`src/rtl/mux_rr_arbiter.sv`:
```
// Round-robin arbiter in front of an 8-bit 2:1 mux: sequences the mux select,
// holds a grant for a burst of up to MAX_BURST beats and registers the chosen beat.
module mux_rr_arbiter #(
  parameter int DATA_W    = 8,
  parameter int MAX_BURST = 4
) (
  input  logic              clk,
  input  logic              reset_n,
  input  logic              a_valid_i,
  input  logic [DATA_W-1:0] a_data_i,
  input  logic              a_last_i,
  output logic              a_ready_o,
  input  logic              b_valid_i,
  input  logic [DATA_W-1:0] b_data_i,
  input  logic              b_last_i,
  output logic              b_ready_o,
  output logic              y_valid_o,
  output logic [DATA_W-1:0] y_data_o,
  output logic              y_last_o,
  input  logic              y_ready_i,
  output logic              sel_o,
  output logic              busy_o
);

  localparam logic [1:0] ST_IDLE  = 2'd0;
  localparam logic [1:0] ST_GNT_A = 2'd1;
  localparam logic [1:0] ST_GNT_B = 2'd2;

  localparam logic [3:0] CNT_LAST = 4'(MAX_BURST - 1);

  logic [1:0]        state_q, state_d;
  logic [3:0]        burst_cnt_q, burst_cnt_d;
  logic              last_grant_q, last_grant_d;  // 1 = B was granted last
  logic              sel_q, sel_d;
  logic              busy_q, busy_d;
  logic              y_valid_q, y_valid_d;
  logic [DATA_W-1:0] y_data_q, y_data_d;
  logic              y_last_q, y_last_d;

  logic              out_free_s;
  logic              grant_a_s;
  logic              grant_b_s;
  logic              g_valid_s;
  logic [DATA_W-1:0] g_data_s;
  logic              g_last_s;
  logic              other_valid_s;
  logic              accept_s;
  logic              burst_end_s;

  // Granted-requester view of the handshake and burst-end detection.
  always_comb begin
    out_free_s    = !y_valid_q || y_ready_i;
    grant_a_s     = (state_q == ST_GNT_A);
    grant_b_s     = (state_q == ST_GNT_B);
    if (grant_b_s) begin
      g_valid_s     = b_valid_i;
      g_data_s      = b_data_i;
      g_last_s      = b_last_i;
      other_valid_s = a_valid_i;
    end else begin
      g_valid_s     = a_valid_i;
      g_data_s      = a_data_i;
      g_last_s      = a_last_i;
      other_valid_s = b_valid_i;
    end
    accept_s    = (grant_a_s || grant_b_s) && g_valid_s && out_free_s;
    burst_end_s = accept_s && (g_last_s || (burst_cnt_q == CNT_LAST));
  end

  assign a_ready_o = grant_a_s && out_free_s;
  assign b_ready_o = grant_b_s && out_free_s;

  // Grant FSM: arbitration in IDLE and at every burst end, burst counting in between.
  always_comb begin
    state_d      = state_q;
    burst_cnt_d  = burst_cnt_q;
    last_grant_d = last_grant_q;
    sel_d        = sel_q;
    case (state_q)
      ST_IDLE: begin
        if (a_valid_i && (!b_valid_i || last_grant_q)) begin
          state_d      = ST_GNT_A;
          burst_cnt_d  = 4'd0;
          last_grant_d = 1'b0;
          sel_d        = 1'b0;
        end else if (b_valid_i) begin
          state_d      = ST_GNT_B;
          burst_cnt_d  = 4'd0;
          last_grant_d = 1'b1;
          sel_d        = 1'b1;
        end else begin
          state_d      = ST_IDLE;
        end
      end
      ST_GNT_A, ST_GNT_B: begin
        if (burst_end_s) begin
          burst_cnt_d = 4'd0;
          // A natural last closes the requester's burst; only a forced end re-grants it.
          if (other_valid_s) begin
            state_d      = grant_a_s ? ST_GNT_B : ST_GNT_A;
            last_grant_d = grant_a_s;
            sel_d        = grant_a_s;
          end else if (g_valid_s && !g_last_s) begin
            state_d      = state_q;
          end else begin
            state_d      = ST_IDLE;
          end
        end else if (accept_s) begin
          burst_cnt_d = burst_cnt_q + 4'd1;
        end else begin
          burst_cnt_d = burst_cnt_q;
        end
      end
      default: begin
        state_d     = ST_IDLE;
        burst_cnt_d = 4'd0;
      end
    endcase
    busy_d = (state_d != ST_IDLE);
  end

  // Output stage: load on accept, drain when consumed, hold while stalled.
  always_comb begin
    y_valid_d = y_valid_q;
    y_data_d  = y_data_q;
    y_last_d  = y_last_q;
    if (accept_s) begin
      y_valid_d = 1'b1;
      y_data_d  = g_data_s;
      y_last_d  = g_last_s || (burst_cnt_q == CNT_LAST);
    end else if (y_ready_i) begin
      y_valid_d = 1'b0;
    end else begin
      y_valid_d = y_valid_q;
    end
  end

  // State and output registers.
  always_ff @(posedge clk or negedge reset_n) begin
    if (!reset_n) begin
      state_q      <= ST_IDLE;
      burst_cnt_q  <= 4'd0;
      last_grant_q <= 1'b1;
      sel_q        <= 1'b0;
      busy_q       <= 1'b0;
      y_valid_q    <= 1'b0;
      y_data_q     <= {DATA_W{1'b0}};
      y_last_q     <= 1'b0;
    end else begin
      state_q      <= state_d;
      burst_cnt_q  <= burst_cnt_d;
      last_grant_q <= last_grant_d;
      sel_q        <= sel_d;
      busy_q       <= busy_d;
      y_valid_q    <= y_valid_d;
      y_data_q     <= y_data_d;
      y_last_q     <= y_last_d;
    end
  end

  assign y_valid_o = y_valid_q;
  assign y_data_o  = y_data_q;
  assign y_last_o  = y_last_q;
  assign sel_o     = sel_q;
  assign busy_o    = busy_q;

endmodule
```
`config.mk`:
```
export PLATFORM = ihp-sg13g2
export DESIGN_NAME = mux_rr_arbiter
export DESIGN_NICKNAME = d
export VERILOG_FILES = /design/src/rtl/mux_rr_arbiter.sv
export SDC_FILE = /design/constraint.sdc
export NUM_CORES = 1
export LEC_CHECK = 0
export BUFFER_PORTS_ARGS = -buffer_cell sg13g2_buf_2
export CAP_MARGIN = 20
export CORE_AREA = 24 24 87 90
export DETAILED_ROUTE_END_ITERATION = 8
export DIE_AREA = 0 0 111 114
export PLACE_DENSITY = 0.79
export SETUP_SLACK_MARGIN = 0.02
export SLEW_MARGIN = 20
export SYNTH_ARGS = -nofsm -noshare
export SYNTH_HDL_FRONTEND = slang
export SYNTH_SLANG_ARGS = --single-unit
```
`constraint.sdc`:
```
create_clock -name clk -period 1.9 [get_ports clk]
set_clock_uncertainty 0.05 [all_clocks]
set_input_delay 0 -clock clk [delete_from_list [all_inputs] [get_ports clk]]
set_output_delay 0 -clock clk [all_outputs]
set_load 0.005 [all_outputs]
```
`ihp-sg13g2_excerpts/config.mk`:
```
# Excerpt of ihp-sg13g2/config.mk
# The design's config.mk overrides what is set with ?=.
export DONT_USE_CELLS += \
sg13g2_lgcp_1 \
sg13g2_sighold \
sg13g2_slgcp_1 \
sg13g2_dfrbp_2
export MIN_ROUTING_LAYER    ?= Metal2
export MAX_ROUTING_LAYER    ?= Metal5
```
`ihp-sg13g2_excerpts/tech.lef`:
```
# Excerpt of ihp-sg13g2/lef/sg13g2_tech.lef
LAYER Metal1
  TYPE ROUTING ;
  DIRECTION HORIZONTAL ;
  PITCH 0.42 ;
  WIDTH 0.16 ;
END Metal1
LAYER Metal2
  TYPE ROUTING ;
  DIRECTION VERTICAL ;
  PITCH 0.48 ;
  WIDTH 0.20 ;
END Metal2
LAYER Metal3
  TYPE ROUTING ;
  DIRECTION HORIZONTAL ;
  PITCH 0.42 ;
  WIDTH 0.20 ;
END Metal3
LAYER Metal4
  TYPE ROUTING ;
  DIRECTION VERTICAL ;
  PITCH 0.48 ;
  WIDTH 0.20 ;
END Metal4
LAYER Metal5
  TYPE ROUTING ;
  DIRECTION HORIZONTAL ;
  PITCH 0.42 ;
  WIDTH 0.20 ;
END Metal5
# Excerpt of ihp-sg13g2/lef/sg13g2_stdcell.lef
SITE CoreSite
  CLASS CORE ;
  SIZE 0.48 BY 3.78 ;
END CoreSite
```
`ihp-sg13g2_excerpts/setRC.tcl`:
```
# Excerpt of ihp-sg13g2/setRC.tcl
# kohm/um and pF/um, for estimates until the routed wires are extracted.
set_layer_rc -layer Metal2 -resistance 2.53519E-03 -capacitance 1.69121E-04
set_layer_rc -layer Metal3 -resistance 1.54329E-03 -capacitance 1.82832E-04
set_layer_rc -layer Metal4 -resistance 6.31424E-04 -capacitance 1.66454E-04
set_layer_rc -layer Metal5 -resistance 6.84051E-04 -capacitance 8.57431E-05
set_wire_rc -signal -resistance 2.07259E-03 -capacitance 1.73072E-04
set_wire_rc -clock -resistance 2.48603E-03 -capacitance 1.44812E-04
```
`ihp-sg13g2_excerpts/cells.lib`:
```
/* An excerpt, not the whole library; the values are those that the flow read. Cells: for some kinds
   of gate, the type with the most instances after synthesis of the first run. Some cells of the
   worst setup path after layout of the first run are included. Delay tables are given for some arcs
   of that path. Other cells, attributes and tables are omitted. */
/* ihp-sg13g2/lib/sg13g2_stdcell_typ_1p20V_25C.lib */
library (sg13g2_stdcell_typ_1p20V_25C) {
  delay_model : table_lookup;
  capacitive_load_unit (1,pf);
  leakage_power_unit : "1pW";
  time_unit : "1ns";
  voltage_unit : "1V";
  nom_temperature : 25;
  nom_voltage : 1.2;
  operating_conditions (sg13g2_stdcell_typ_1p20V_25C) {
    process : 1;
    temperature : 25;
    voltage : 1.2;
  }
  lu_table_template (TIMING_DELAY_7x7ds1) {
    variable_1 : input_net_transition;
    variable_2 : total_output_net_capacitance;
  }
  cell (sg13g2_and3_1) {
    area : 12.7008;
    pin (X) {
      direction : "output";
      function : "(A*B*C)";
      timing () {
        related_pin : "B";
        timing_sense : positive_unate;
        timing_type : combinational;
        cell_rise (TIMING_DELAY_7x7ds1) {
          index_1 ("0.0186, 0.0966, 0.174, 0.3294, 0.6408, 1.263, 2.5074");
          index_2 ("0.001, 0.0234, 0.039, 0.0648, 0.108, 0.18, 0.3");
          values ( \
            "0.0991048, 0.174572, 0.218677, 0.290269, 0.409874, 0.608918, 0.940411", \
            "0.129781, 0.205969, 0.250111, 0.321909, 0.441341, 0.640349, 0.971786", \
            "0.152556, 0.230409, 0.27465, 0.346648, 0.466386, 0.665333, 0.997062", \
            "0.186527, 0.267492, 0.311633, 0.383739, 0.503387, 0.701837, 1.03332", \
            "0.234867, 0.322889, 0.367178, 0.438386, 0.558913, 0.758174, 1.09012", \
            "0.300565, 0.402416, 0.448567, 0.520572, 0.640538, 0.838875, 1.17102", \
            "0.391261, 0.51569, 0.567002, 0.641074, 0.761564, 0.960369, 1.2917" \
          );
        }
      }
    }
    pin (A) {
      direction : "input";
      capacitance : 0.00253572;
    }
    pin (B) {
      direction : "input";
      capacitance : 0.00251441;
    }
    pin (C) {
      direction : "input";
      capacitance : 0.00252248;
    }
  }
  cell (sg13g2_buf_1) {
    area : 7.2576;
    pin (X) {
      direction : "output";
      function : "A";
      timing () {
        related_pin : "A";
        timing_sense : positive_unate;
        timing_type : combinational;
        cell_rise (TIMING_DELAY_7x7ds1) {
          index_1 ("0.0186, 0.0966, 0.174, 0.3294, 0.6408, 1.263, 2.5074");
          index_2 ("0.001, 0.0234, 0.039, 0.0648, 0.108, 0.18, 0.3");
          values ( \
            "0.0497009, 0.115315, 0.158891, 0.230819, 0.350969, 0.551218, 0.884669", \
            "0.0829743, 0.149228, 0.192875, 0.26469, 0.385024, 0.585176, 0.91895", \
            "0.103788, 0.170779, 0.214343, 0.286279, 0.406452, 0.606907, 0.940268", \
            "0.132908, 0.202704, 0.246186, 0.317797, 0.437829, 0.63809, 0.971759", \
            "0.172056, 0.249008, 0.292117, 0.363637, 0.483223, 0.683356, 1.01661", \
            "0.224761, 0.315172, 0.358203, 0.429152, 0.5489, 0.747993, 1.08054", \
            "0.295565, 0.406667, 0.45348, 0.525325, 0.64542, 0.845755, 1.1786" \
          );
        }
      }
    }
    pin (A) {
      direction : "input";
      capacitance : 0.00226339;
    }
  }
  cell (sg13g2_dfrbpq_1) {
    area : 48.9888;
    cell_leakage_power : 510.516;
    pin (Q) {
      direction : "output";
      function : "IQ";
    }
    pin (CLK) {
      direction : "input";
      capacitance : 0.00276968;
    }
    pin (D) {
      direction : "input";
      capacitance : 0.00141962;
    }
    pin (RESET_B) {
      direction : "input";
      capacitance : 0.00508666;
    }
    ff (IQ,IQN) {
      clear : "RESET_B'";
      clocked_on : "CLK";
      next_state : "D";
    }
  }
  cell (sg13g2_mux2_1) {
    area : 18.144;
    cell_leakage_power : 246.339;
    pin (X) {
      direction : "output";
      function : "(!S*A0)+(S*A1)";
    }
    pin (A0) {
      direction : "input";
      capacitance : 0.00278055;
    }
    pin (A1) {
      direction : "input";
      capacitance : 0.00288461;
    }
    pin (S) {
      direction : "input";
      capacitance : 0.00505031;
    }
  }
  cell (sg13g2_nand2_1) {
    area : 7.2576;
    cell_leakage_power : 81.2456;
    pin (Y) {
      direction : "output";
      function : "!(A*B)";
    }
    pin (A) {
      direction : "input";
      capacitance : 0.00288593;
    }
    pin (B) {
      direction : "input";
      capacitance : 0.00297812;
    }
  }
  cell (sg13g2_nor2_1) {
    area : 7.2576;
    cell_leakage_power : 82.9235;
    pin (Y) {
      direction : "output";
      function : "!(A+B)";
    }
    pin (A) {
      direction : "input";
      capacitance : 0.00304068;
    }
    pin (B) {
      direction : "input";
      capacitance : 0.00291906;
    }
  }
}
```
The excerpt's cells in the synthesized netlist of the first run
{ "synth_cells_by_type": {"columns": ["cell", "count", "area_um2"], "rows": [
  ["dfrbpq_1", 19, 930.8],
  ["mux2_1", 16, 290.3],
  ["nand2_1", 12, 87.1],
  ["nor2_1", 10, 72.6],
  ["and3_1", 2, 25.4],
  ["types not in the excerpt (18)", 52, 555.1],
  ["all cells", 111, 1961.3]
]} }

Cell delays on the worst setup path of the routed design of the first run
Loads are pin plus wire capacitance. Wire resistance can move a delay away from a plain table lookup.
{ "layout_launch": {"path_type": "register to register", "launch_clock_arrival_ns": 0.1936} }
{ "layout_path_arcs": {"columns": ["cell", "pins", "edge_in_out", "input_wire_delay_ns", "input_transition_ns", "output_load_pF", "cell_delay_ns"], "rows": [
  ["dfrbpq_1", "CLK->Q", "rise->rise", 0.0000, 0.0564, 0.0125, 0.2080],
  ["buf_1", "A->X", "rise->rise", 0.0001, 0.0595, 0.0309, 0.1538],
  ["nand3b_1", "B->Y", "rise->fall", 0.0004, 0.1317, 0.0081, 0.1364],
  ["a21oi_1", "A1->Y", "fall->rise", 0.0001, 0.0997, 0.0157, 0.1645],
  ["o21ai_1", "B1->Y", "rise->fall", 0.0001, 0.1539, 0.0132, 0.1302],
  ["buf_1", "A->X", "fall->fall", 0.0001, 0.1074, 0.0303, 0.1604],
  ["nand3b_1", "B->Y", "fall->rise", 0.0002, 0.1001, 0.0055, 0.0740],
  ["and3_1", "B->X", "rise->rise", 0.0001, 0.0565, 0.0036, 0.1228]
]} }
{ "layout_capture": {"t_arrival_ns": 1.3449, "required_ns": 1.9308, "setup_slack_ns": 0.5858} }

==> results of run 1 <==
-- registers in the layout, summed over array words and instances, names as in the netlist --
| register | count |
|---|---|
| sel_o | 1 |
| state_q | 2 |
| y_valid_o | 1 |
| busy_o | 1 |
| last_grant_q | 1 |
| y_data_o | 8 |
| y_last_o | 1 |
| burst_cnt_q | 4 |
-- worst max-delay path, delay by kind of cell, from the launching register on --
family | cells | cell delay, ns
and+or+nand+nor | 3 | 0.33
buffers and inverters | 2 | 0.31
AOI/OAI and AO/OA | 2 | 0.29
DFF | 1 | 0.21
-- per-layer routing --
layer   share of wire  GRT usage  wire length (µm)
Metal4          0.033          0               129
Metal5              0          0                 0
Metal2           0.48      0.113              1890
Metal3           0.49     0.0770              1920
-- kinds of logic (layout without fill, tap and decap cells) --
kind of cell,after synthesis,in the layout,share of synthesized area
flip-flops,19,19,0.475
buffers and inverters,8,56,0.0500
AND/OR/NAND/NOR,47,47,0.212
multiplexers,18,18,0.168
AO/OA/AOI/OAI,19,19,0.0952
-- report_power, final --
| group | internal [W] | switching, W |
|---|---|---|
| sequential | 0.000790 | 0.0000664 |
| combinational | 0.000346 | 0.000287 |
| clock | 0.0000538 | 0.0000846 |
-- per-stage QoR --
stage               total power [W]   util  hold slack [ns]  cell area, µm²  setup WS (ns)
global placement            0.00149  0.595            0.153            2260          0.649
detailed placement          0.00150  0.595            0.156            2260          0.618
CTS                         0.00164  0.621          0.00570            2360          0.592
finish                      0.00163  0.621           0.0126            2360          0.586
floorplan                   0.00132      -           0.0470            1960          0.769
global route                0.00174  0.621          0.00603            2360          0.422
-- area by class of cell --
| cell class | count | area share |
|---|---|---|
| Clock buffer | 5 | 0.0192 |
| Clock inverter | 1 | 0.00230 |
| Inverter | 4 | 0.00922 |
| Multi-Input combinational cell | 84 | 0.395 |
| Sequential cell | 19 | 0.394 |
| Timing Repair Buffer | 46 | 0.180 |
-- repair_timing --
action / 4_1_cts / 5_1_grt
resized for setup: 0 / 0
hold endpoints to repair: 5 / 0
hold buffers: 3 / 0
-- placed cells by master (no fill, tap or decap), types with 4 or more instances in the layout --
master,instances
a21oi_1,6
buf_1,7
buf_2,41
dfrbpq_1,19
inv_1,5
mux2_1,16
nand2_1,12
nand2b_1,4
nor2_1,10
o21ai_1,9
-- worst max path at each step --
stage,start,endpoint,slack [ns],cells past startpoint
after CTS,state_q[1]$_DFF_PN0_,last_grant_q$_DFFE_PN1P_,0.59,7
after global placement,state_q[1]$_DFF_PN0_,y_data_o[6]$_DFFE_PN0P_,0.65,5
after global routing,state_q[1]$_DFF_PN0_,sel_o$_DFFE_PN0P_,0.42,7
after floorplan,state_q[0]$_DFF_PN0_,busy_o$_DFF_PN0_,0.77,6
final,state_q[1]$_DFF_PN0_,sel_o$_DFFE_PN0P_,0.59,7
after detailed placement,state_q[1]$_DFF_PN0_,y_data_o[0]$_DFFE_PN0P_,0.62,5
==> qor.txt, run 1 <==
Reg area: 931 µm²
Reg-to-reg critical path startpoint: state_q[1]$_DFF_PN0_
Drt first pass iters: 4
Pwr Density: 689 nW/µm²
Vias per cell: 5.96
Worst setup SP type: flip-flop
TNS Setup: 0 ns
Crit Path Category: reg -> reg
Fin crit period: 1.31 ns
CP Capture Type: flip-flop
Chip Width: 111 µm
CTS sink cnt: 19
Seq/Total Area, Yosys: 0.475
Core ar.: 3800 µm²
Status: finished, final reports clean
Skew-Pair Late Insertion Delay: 0.19 ns
Layout cell share with drive strength beyond 1: 0.277
Slowest Stage Delay on Critical Path: 0.21 ns
Detailed Place HPWL: 3.21 mm
Clock root buffer: buf_2
Hold Crit Depth: 3
Die Ht: 114 µm
Hold Path End: y_valid_o$_DFFE_PN0P_
Main synth FF type: dfrbpq_1
Lkg Pwr: 104 nW
Reg2reg end: sel_o$_DFFE_PN0P_
First-pass GRT wire length: 6.18 mm
Max-fanout violation count: 0
Worst reg2reg path depth: 7
Grt ovf: 0
Number of global-route vias before repair: 944
Placed Instances: 150
Fillers: 198
Io pins: 37
Cts bufs inserted: 5
Library cells used by synthesis: 23
Synth warn: 1
Synth Net Count: 134
Flops & latches, synth: 19
CP Data Required Time: 1.93 ns
Initial antenna violation count: 0
Drt wl/cell: 24.8 µm
Initial core utilization: 0.516
Top cells by count, synth: dfrbpq_1, mux2_1, nand2_1
Slew Limit Fails: 0
Final worst path period share: 0.692
# DRC: 0
Largest net degree at the start of global routing: 9
Max Cap Violations: 0
CP arrival: 1.34 ns
Max FO, Critical Path: 8
CTS clock-pin slew for the worst setup and hold paths: 0.06 ns
Area Overhead vs Synth: 20.4%
Fmax: 761 MHz
Top cell type's share of synthesized area: 0.475
Synth area leaders: dfrbpq_1, mux2_1, nand2_1, o21ai_1, nor2_1
Synthesized instance count: 111
DR iter-0 viols: 103
WL final: 3.94 mm
Crit-path cells: buf_1, nand3b_1, a21oi_1, o21ai_1, buf_1, nand3b_1, and3_1
Avg Inst Size Synth: 17.7 µm²
Final #Nets: 183
Post-CTS setup buffers: 0
Multi-input logic area: 933 µm²
Clock Path Buffers: 2
Routed Antenna Nets: 0
GRT Total Usage: 0.0463
Most frequent cell after synthesis: dfrbpq_1
Final setup vio count: 0
CTS tree: built
Mapped Area: 1960 µm²
Hold_sp: y_ready_i
Routability congestion estimate: 0.589
RSZ-0062 raised after global routing: false
Die area: 12,700 µm²
Ant diodes: 0
Final Non-Filler Cells: 159
Routed vias: 948
H-tree lvl count: 2
Relative slew slack: 0.904
Worst path slowest cell: dfrbpq_1
Row count: 16
Max VDD drop: 2420 µV
Tap Count: 0
Hold Path Class: in -> reg
Worst-margin pin slew: 0.241 ns
Flop2flop setup slack: 0.59 ns
Cell accounting for the most synthesized area: dfrbpq_1
PortBufs: 36
Total count of hold-check failures in the final report: 0
(Power assumes the default switching activity.)
==> run 2: changes to the inputs <==
--- a/config.mk
+++ b/config.mk
@@ -5,12 +5,13 @@
 export SDC_FILE = /design/constraint.sdc
 export NUM_CORES = 1
 export LEC_CHECK = 0
+export ABC_AREA = 1
 export BUFFER_PORTS_ARGS = -buffer_cell sg13g2_buf_2
 export CAP_MARGIN = 20
-export CORE_AREA = 24 24 87 90
+export CORE_MARGIN = 24
+export CORE_UTILIZATION = 52
 export DETAILED_ROUTE_END_ITERATION = 8
-export DIE_AREA = 0 0 111 114
-export PLACE_DENSITY = 0.79
+export PLACE_DENSITY = 0.81
 export SETUP_SLACK_MARGIN = 0.02
 export SLEW_MARGIN = 20
 export SYNTH_ARGS = -nofsm -noshare
==> constraint.sdc (replaced) <==
create_clock -name clk -period 1.3 [get_ports clk]
set_clock_uncertainty 0.05 [all_clocks]
set_input_delay 0 -clock clk [delete_from_list [all_inputs] [get_ports clk]]
set_output_delay 0 -clock clk [all_outputs]
set_load 0.005 [all_outputs]
==> run 2 against run 1 <==
Sequential power is 51% higher; count of clock-buffer cells in the layout stayed put; power is 65% higher; sequential share of layout area is 3.8 points lower; combinational power is 88% higher; highest routed layer unchanged.
==> qor.txt, run 2 <==
Most frequent cell after synthesis: nand2_1 (was dfrbpq_1)
Max VDD drop: 12,400 µV (was 2420 µV)
Reg2reg end: busy_o$_DFF_PN0_ (was sel_o$_DFFE_PN0P_)
Library cells used by synthesis: 20 (was 23)
Hold Path End: y_data_o[2]$_DFFE_PN0P_ (was y_valid_o$_DFFE_PN0P_)
Pwr Density: 1020 nW/µm² (was 689 nW/µm²)
Die area: 12,100 µm² (was 12,700 µm²)
Flops & latches, synth: 19 (unchanged)
Metal2 wire length: 2.90 mm (was 1.89 mm)
Fin crit period: 1.22 ns (was 1.31 ns)
Max FO, Critical Path: 6 (was 8)
Total count of hold-check failures in the final report: 0 (unchanged)
Tap Count: 0 (unchanged)
Initial core utilization: 0.570 (was 0.516)
Skew-Pair Late Insertion Delay: 0.20 ns (was 0.19 ns)
CTS sink cnt: 19 (unchanged)
Core ar.: 3510 µm² (was 3800 µm²)
Status: finished, final reports clean (unchanged)
Routed vias: 1,234 (was 948)
Main synth FF type: dfrbpq_1 (unchanged)
CP Capture Type: flip-flop (unchanged)
Final worst path period share: 0.937 (was 0.692)
Cell accounting for the most synthesized area: dfrbpq_1 (unchanged)
Die Ht: 110 µm (was 114 µm)
Grt ovf: 0 (unchanged)
DR WL Metal3: 1.67 mm (was 1.92 mm)
Commonest non-fill, non-tap cell in the layout: buf_2 (unchanged)
Row count: 15 (was 16)
Ant diodes: 0 (unchanged)
Cell Area, Placed: 2350 µm² (was 2260 µm²)
Hold Slack: 0.00190 ns (was 0.0126 ns)
Max Cap Violations: 0 (unchanged)
CP arrival: 1.24 ns (was 1.34 ns)
CTS tree: built (unchanged)
Synth area leaders: dfrbpq_1, nand2_1, nor2_1, a21oi_1, o21ai_1 (was dfrbpq_1, mux2_1, nand2_1, o21ai_1, nor2_1)
Number of global-route vias before repair: 1,148 (was 944)
Area Overhead vs Synth: 31.2% (was 20.4%)
Vias per cell: 5.85 (was 5.96)
TNS Setup: 0 ns (unchanged)
Flop2flop setup slack: 0.08 ns (was 0.59 ns)
Worst setup SP type: flip-flop (unchanged)
GRT Total Usage: 0.0554 (was 0.0463)
Reg-to-reg critical path startpoint: state_q[0]$_DFF_PN0_ (was state_q[1]$_DFF_PN0_)
DR iter-0 viols: 170 (was 103)
Chip Width: 110 µm (was 111 µm)
Worst reg2reg path depth: 11 (was 7)
Top cell type's share of synthesized area: 0.465 (was 0.475)
Metal4 WL: 263 µm (was 129 µm)
Detailed Place HPWL: 3.59 mm (was 3.21 mm)
PortBufs: 36 (unchanged)
Largest net degree at the start of global routing: 9 (unchanged)
Hold_sp: a_data_i[2] (was y_ready_i)
Avg Inst Size Synth: 13.5 µm² (was 17.7 µm²)
Mapped Area: 2000 µm² (was 1960 µm²)
Fillers: 157 (was 198)
CTS clock-pin slew for the worst setup and hold paths: 0.07 ns (was 0.06 ns)
Worst-margin pin slew: 0.227 ns (was 0.241 ns)
Max-fanout violation count: 0 (unchanged)
Fmax: 821 MHz (was 761 MHz)
Routed Antenna Nets: 0 (unchanged)
Io pins: 37 (unchanged)
First-pass GRT wire length: 7.39 mm (was 6.18 mm)
Seq/Total Area, Yosys: 0.465 (was 0.475)
Clock root buffer: buf_2 (unchanged)
Final core utilization: 0.748 (was 0.621)
Synth Net Count: 171 (was 134)
Cts bufs inserted: 5 (unchanged)
Synth warn: 1 (unchanged)
Synthesized instance count: 148 (was 111)
Layout cell share with drive strength beyond 1: 0.289 (was 0.277)
Drt first pass iters: 4 (unchanged)
Finished Cell Area: 2630 µm² (was 2360 µm²)
Final setup vio count: 0 (unchanged)
Relative slew slack: 0.910 (was 0.904)
# DRC: 0 (unchanged)
Hold Path Class: in -> reg (unchanged)
Top cells by count, synth: nand2_1, nor2_1, dfrbpq_1 (was dfrbpq_1, mux2_1, nand2_1)
Max reg flops: 8 (unchanged)
Routability congestion estimate: 0.482 (was 0.589)
Lkg Pwr: 73.8 nW (was 104 nW)
WL final: 4.84 mm (was 3.94 mm)
Crit Path Category: reg -> reg (unchanged)
CP Data Required Time: 1.32 ns (was 1.93 ns)
Clock Path Buffers: 2 (unchanged)
Initial antenna violation count: 0 (unchanged)
Drt wl/cell: 22.9 µm (was 24.8 µm)
Hold Crit Depth: 4 (was 3)
H-tree lvl count: 2 (unchanged)
Final #Nets: 235 (was 183)
Commonest non-fill, non-tap cells in the layout: buf_2, nand2_1, nor2_1 (was buf_2, dfrbpq_1, mux2_1)
Slew Limit Fails: 0 (unchanged)
[run 2: changes by cell type in the layout (fill, tap and decap cells not counted), moves of 4 or more]
cell,change
mux2_1,-16
dlygate4sd3_1,+6
nand2_1,+14
nor2_1,+11
buf_1,+8
a21oi_1,+7
inv_1,+8
nor2_2,+4
nand2_2,+5
inv_2,+5
nand2b_1,+7
[run 2: through the flow]
stage,instances,setup slack [ns],total power (W)
floorplan,148,0.177,0.00197
global placement,189,0.134,0.00228
detailed placement,189,0.0564,0.00233
CTS,204,0.0350,0.00256
global route,211,-0.0274,0.00290
finish,211,0.0814,0.00269
[run 2: how the worst max path moves through the flow]
stage	from	to	slack (ns)	cells past startpoint
floorplan	state_q[0]$_DFF_PN0_	sel_o$_DFFE_PN0P_	0.18	12
global placement	state_q[0]$_DFF_PN0_	busy_o$_DFF_PN0_	0.13	10
detailed placement	state_q[0]$_DFF_PN0_	burst_cnt_q[2]$_DFFE_PN0P_	0.06	9
CTS	state_q[0]$_DFF_PN0_	burst_cnt_q[2]$_DFFE_PN0P_	0.03	9
global route	state_q[0]$_DFF_PN0_	busy_o$_DFF_PN0_	-0.03	11
finish	state_q[0]$_DFF_PN0_	busy_o$_DFF_PN0_	0.08	11
[run 2: report_power, final]
part	total, W	switching (W)	internal, W
registers	0.00129	0.000107	0.00118
clock network	0.000211	0.000132	0.0000790
logic	0.00119	0.000701	0.000485
[run 2: worst max-delay path: stages, from the launching register on]
cell and delay, ns:
dfrbpq_2 0.20, inv_2 0.06, nor2_2 0.07, inv_2 0.05, nand2_2 0.05, nand2b_2 0.07, nor2_2 0.12, nand2_2 0.10
buf_1 0.09, a21oi_1 0.11, a21oi_2 0.09, nand2_1 0.05
[run 2: area by class of cell]
cell class / instances / area, µm² / area share
inverters: 17 / 102 / 0.0387
clock buffers: 5 / 45.4 / 0.0173
flip-flops and latches: 19 / 934 / 0.356
repair buffers: 61 / 591 / 0.225
clock inverters: 1 / 5.44 / 0.00207
multi-input cells: 108 / 947 / 0.361
[run 2: repair_timing]
item                                    in CTS  in global routing
endpoints found under the setup margin       0                 14
hold buffers                                 9                  0
gates resized for setup                      0                  9
setup buffers                                0                  7
endpoints found under the hold margin       11                  0
[run 2: cell families after synthesis]
| logic type | count (synthesis) | synth area share |
|---|---|---|
| simple gates | 77 | 0.314 |
| compound gates | 29 | 0.134 |
| buf+inv | 21 | 0.0725 |
| flops | 19 | 0.465 |
| xor+xnor | 2 | 0.0145 |
[run 2: layer usage]
metal,up-vias,track usage,part of all wire
Metal5,-,0,0
Metal4,0,0,0.054
Metal3,56,0.0727,0.35
Metal2,567,0.159,0.60
Metal1,611,-,-
==> run 3: changes to the inputs <==
--- a/config.mk
+++ b/config.mk
@@ -8,7 +8,7 @@
 export ABC_AREA = 1
 export BUFFER_PORTS_ARGS = -buffer_cell sg13g2_buf_2
 export CAP_MARGIN = 20
-export CORE_MARGIN = 24
+export CORE_MARGIN = 30
 export CORE_UTILIZATION = 52
 export DETAILED_ROUTE_END_ITERATION = 8
 export PLACE_DENSITY = 0.81
==> run 3 against run 2 <==
Non-clock buffer count shrank 2; first-iteration DRC count fell by 63%; die area is 23% higher; hold slack improved by 0.012 ns; routed wire length fell by 1.3%; largest cell class unchanged; highest routed layer unchanged.
==> qor.txt, run 3 (synthesis gave the netlist of run 2 again) <==
Final worst path period share: 0.933 (was 0.937)
Crit-path cells: inv_2, nor2_2, inv_2, nand2_2, nand2b_2, nor2_2, nand2_2, buf_1, nand2_1, nand2_1, a21oi_2, nand2_1 (was inv_2, nor2_2, inv_2, nand2_2, nand2b_2, nor2_2, nand2_2, buf_1, a21oi_1, a21oi_2, nand2_1)
Initial antenna violation count: 0 (unchanged)
Row count: 16 (was 15)
DR iter-0 viols: 63 (was 170)
CTS tree: built (unchanged)
Dpl ws: 0.0722 ns (was 0.0564 ns)
Largest net degree at the start of global routing: 9 (unchanged)
Clock root buffer: buf_2 (unchanged)
Core ar.: 3720 µm² (was 3510 µm²)
Routed Antenna Nets: 0 (unchanged)
Final #Nets: 233 (was 235)
Worst-margin pin slew: 0.193 ns (was 0.227 ns)
P_int: 0.00173 W (was 0.00175 W)
CP Capture Type: flip-flop (unchanged)
Drt first pass iters: 4 (unchanged)
First-pass GRT wire length: 7.14 mm (was 7.39 mm)
Cts bufs inserted: 5 (unchanged)
Routability congestion estimate: 0.503 (was 0.482)
H-tree lvl count: 2 (unchanged)
CP Data Required Time: 1.34 ns (was 1.32 ns)
Post-route worst setup slack: 0.0866 ns (was 0.0814 ns)
Commonest non-fill, non-tap cells in the layout: buf_2, nand2_1, nor2_1 (unchanged)
Clock power share: 0.078 (was 0.079)
Max Cap Violations: 0 (unchanged)
Final setup vio count: 0 (unchanged)
CP top delay family: simple AND/OR/NAND/NOR gates (unchanged)
CTS clock-pin slew for the worst setup and hold paths: 0.07 ns (about the same)
Die area: 14,900 µm² (was 12,100 µm²)
Relative slew slack: 0.923 (was 0.910)
Detailed Place HPWL: 3.74 mm (was 3.59 mm)
Psw: 0.000908 W (was 0.000940 W)
Max FO, Critical Path: 6 (unchanged)
Die Ht: 122 µm (was 110 µm)
Slew Limit Fails: 0 (unchanged)
Io pins: 37 (unchanged)
Tap Count: 0 (unchanged)
CP bufs+invs: 3 (unchanged)
Chip Width: 122 µm (was 110 µm)
Ant diodes: 0 (unchanged)
Fin crit period: 1.21 ns (was 1.22 ns)
PortBufs: 36 (unchanged)
Switching Share: 0.344 (was 0.350)
Fmax: 824 MHz (was 821 MHz)
GRT Total Usage: 0.0454 (was 0.0554)
Total count of hold-check failures in the final report: 0 (unchanged)
Crit Path Category: reg -> reg (unchanged)
Placed Instances: 188 (was 189)
TNS Setup: 0 ns (unchanged)
Final core utilization: 0.702 (was 0.748)
Pwr Density: 1010 nW/µm² (was 1020 nW/µm²)
Max VDD drop: 14,100 µV (was 12,400 µV)
Max-fanout violation count: 0 (unchanged)
Drt wl/cell: 22.8 µm (was 22.9 µm)
Lkg Pwr: 85.3 nW (was 73.8 nW)
Clock Path Buffers: 2 (unchanged)
Grt ovf: 0 (unchanged)
CTS sink cnt: 19 (unchanged)
Initial core utilization: 0.539 (was 0.570)
Worst setup SP type: flip-flop (unchanged)
Sequential fraction of design power: 0.488 (was 0.480)
Area Overhead vs Synth: 30.3% (was 31.2%)
Max reg flops: 8 (unchanged)
CP arrival: 1.26 ns (was 1.24 ns)
Cell with the most instances on the worst path: nand2_1
Vias per cell: 5.43 (was 5.85)
Status: finished, final reports clean (unchanged)
Worst path slowest cell: dfrbpq_2 (unchanged)
Logic pwr share: 0.434 (was 0.442)
Hold Path Class: in -> reg (unchanged)
Final Non-Filler Cells: 209 (was 211)
Fillers: 188 (was 157)
Slowest Stage Delay on Critical Path: 0.21 ns (was 0.20 ns)
WL final: 4.77 mm (was 4.84 mm)
Commonest non-fill, non-tap cell in the layout: buf_2 (unchanged)
# DRC: 0 (unchanged)
Number of global-route vias before repair: 1,101 (was 1,148)
Routed vias: 1,134 (was 1,234)
Layout cell share with drive strength beyond 1: 0.287 (was 0.289)
Skew-Pair Late Insertion Delay: 0.20 ns (about the same)
[run 3: cell count changes in the layout (fill, tap and decap cells not counted)]
cell and delta:
inv_2 -1, inv_1 +1, a21oi_2 -1, nand2_2 +1
a21oi_1 +1, nand2_1 -1, buf_1 -2
[run 3: worst reg2reg max path: cells and delay by family (launching register included)]
family | cells | stage delay [ns]
simple gates | 8 | 0.57
flops | 1 | 0.21
buf+inv | 3 | 0.21
compound gates | 1 | 0.08
[run 3: area by class of cell]
cell class	count	area [µm²]	share of cell area
Sequential cell	19	934	0.358
Inverter	17	99.8	0.0383
Multi-Input combinational cell	108	945	0.363
Timing Repair Buffer	59	577	0.221
Clock buffer	5	45.4	0.0174
Clock inverter	1	5.44	0.00209
[run 3: path summary, 6_finish.rpt]
kind | from | slack (ns) | endpoint | depth (start not counted)
setup reg to reg | state_q[0]$_DFF_PN0_ | 0.09 | busy_o$_DFF_PN0_ | 12
hold reg to reg | sel_o$_DFFE_PN0P_ | 0.25 | sel_o$_DFFE_PN0P_ | 2
max in group asynchronous | reset_n | 0.56 | y_data_o[6]$_DFFE_PN0P_ | 3
min in group asynchronous | reset_n | 0.36 | y_data_o[1]$_DFFE_PN0P_ | 2
setup / recovery | state_q[0]$_DFF_PN0_ | 0.09 | busy_o$_DFF_PN0_ | 12
hold / removal | a_data_i[5] | 0.01 | y_data_o[5]$_DFFE_PN0P_ | 4
[run 3: repair_timing]
action | 4_1_cts | 5_1_grt
gates resized for setup | 0 | 7
hold endpoints to repair | 9 | 0
hold buffers | 9 | 0
setup buffers | 0 | 6
setup endpoints to repair | 0 | 10
[run 3: power groups by stage]
stage               clock network [W]  logic, W  registers, W
global placement                    0  0.000995       0.00129
global route                 0.000227   0.00129       0.00131
CTS                          0.000207   0.00105       0.00129
floorplan                           0  0.000700       0.00127
finish                       0.000205   0.00115       0.00129
detailed placement                  0   0.00103       0.00130
[run 3: metrics by stage]
step	hold WS (ns)	cell area, µm²	power (W)
finish	0.0138	2610	0.00264
global route	0.0102	2610	0.00282
CTS	0.00287	2540	0.00255
detailed placement	0.183	2340	0.00233
global placement	0.181	2340	0.00228
floorplan	0.0470	2000	0.00197
[run 3: per-layer routing]
layer,track usage,vias up,wire (µm)
Metal3,0.0574,31,1640
Metal4,0.00451,0,223
Metal5,0,-,0
Metal2,0.129,496,2910
Metal1,-,607,-
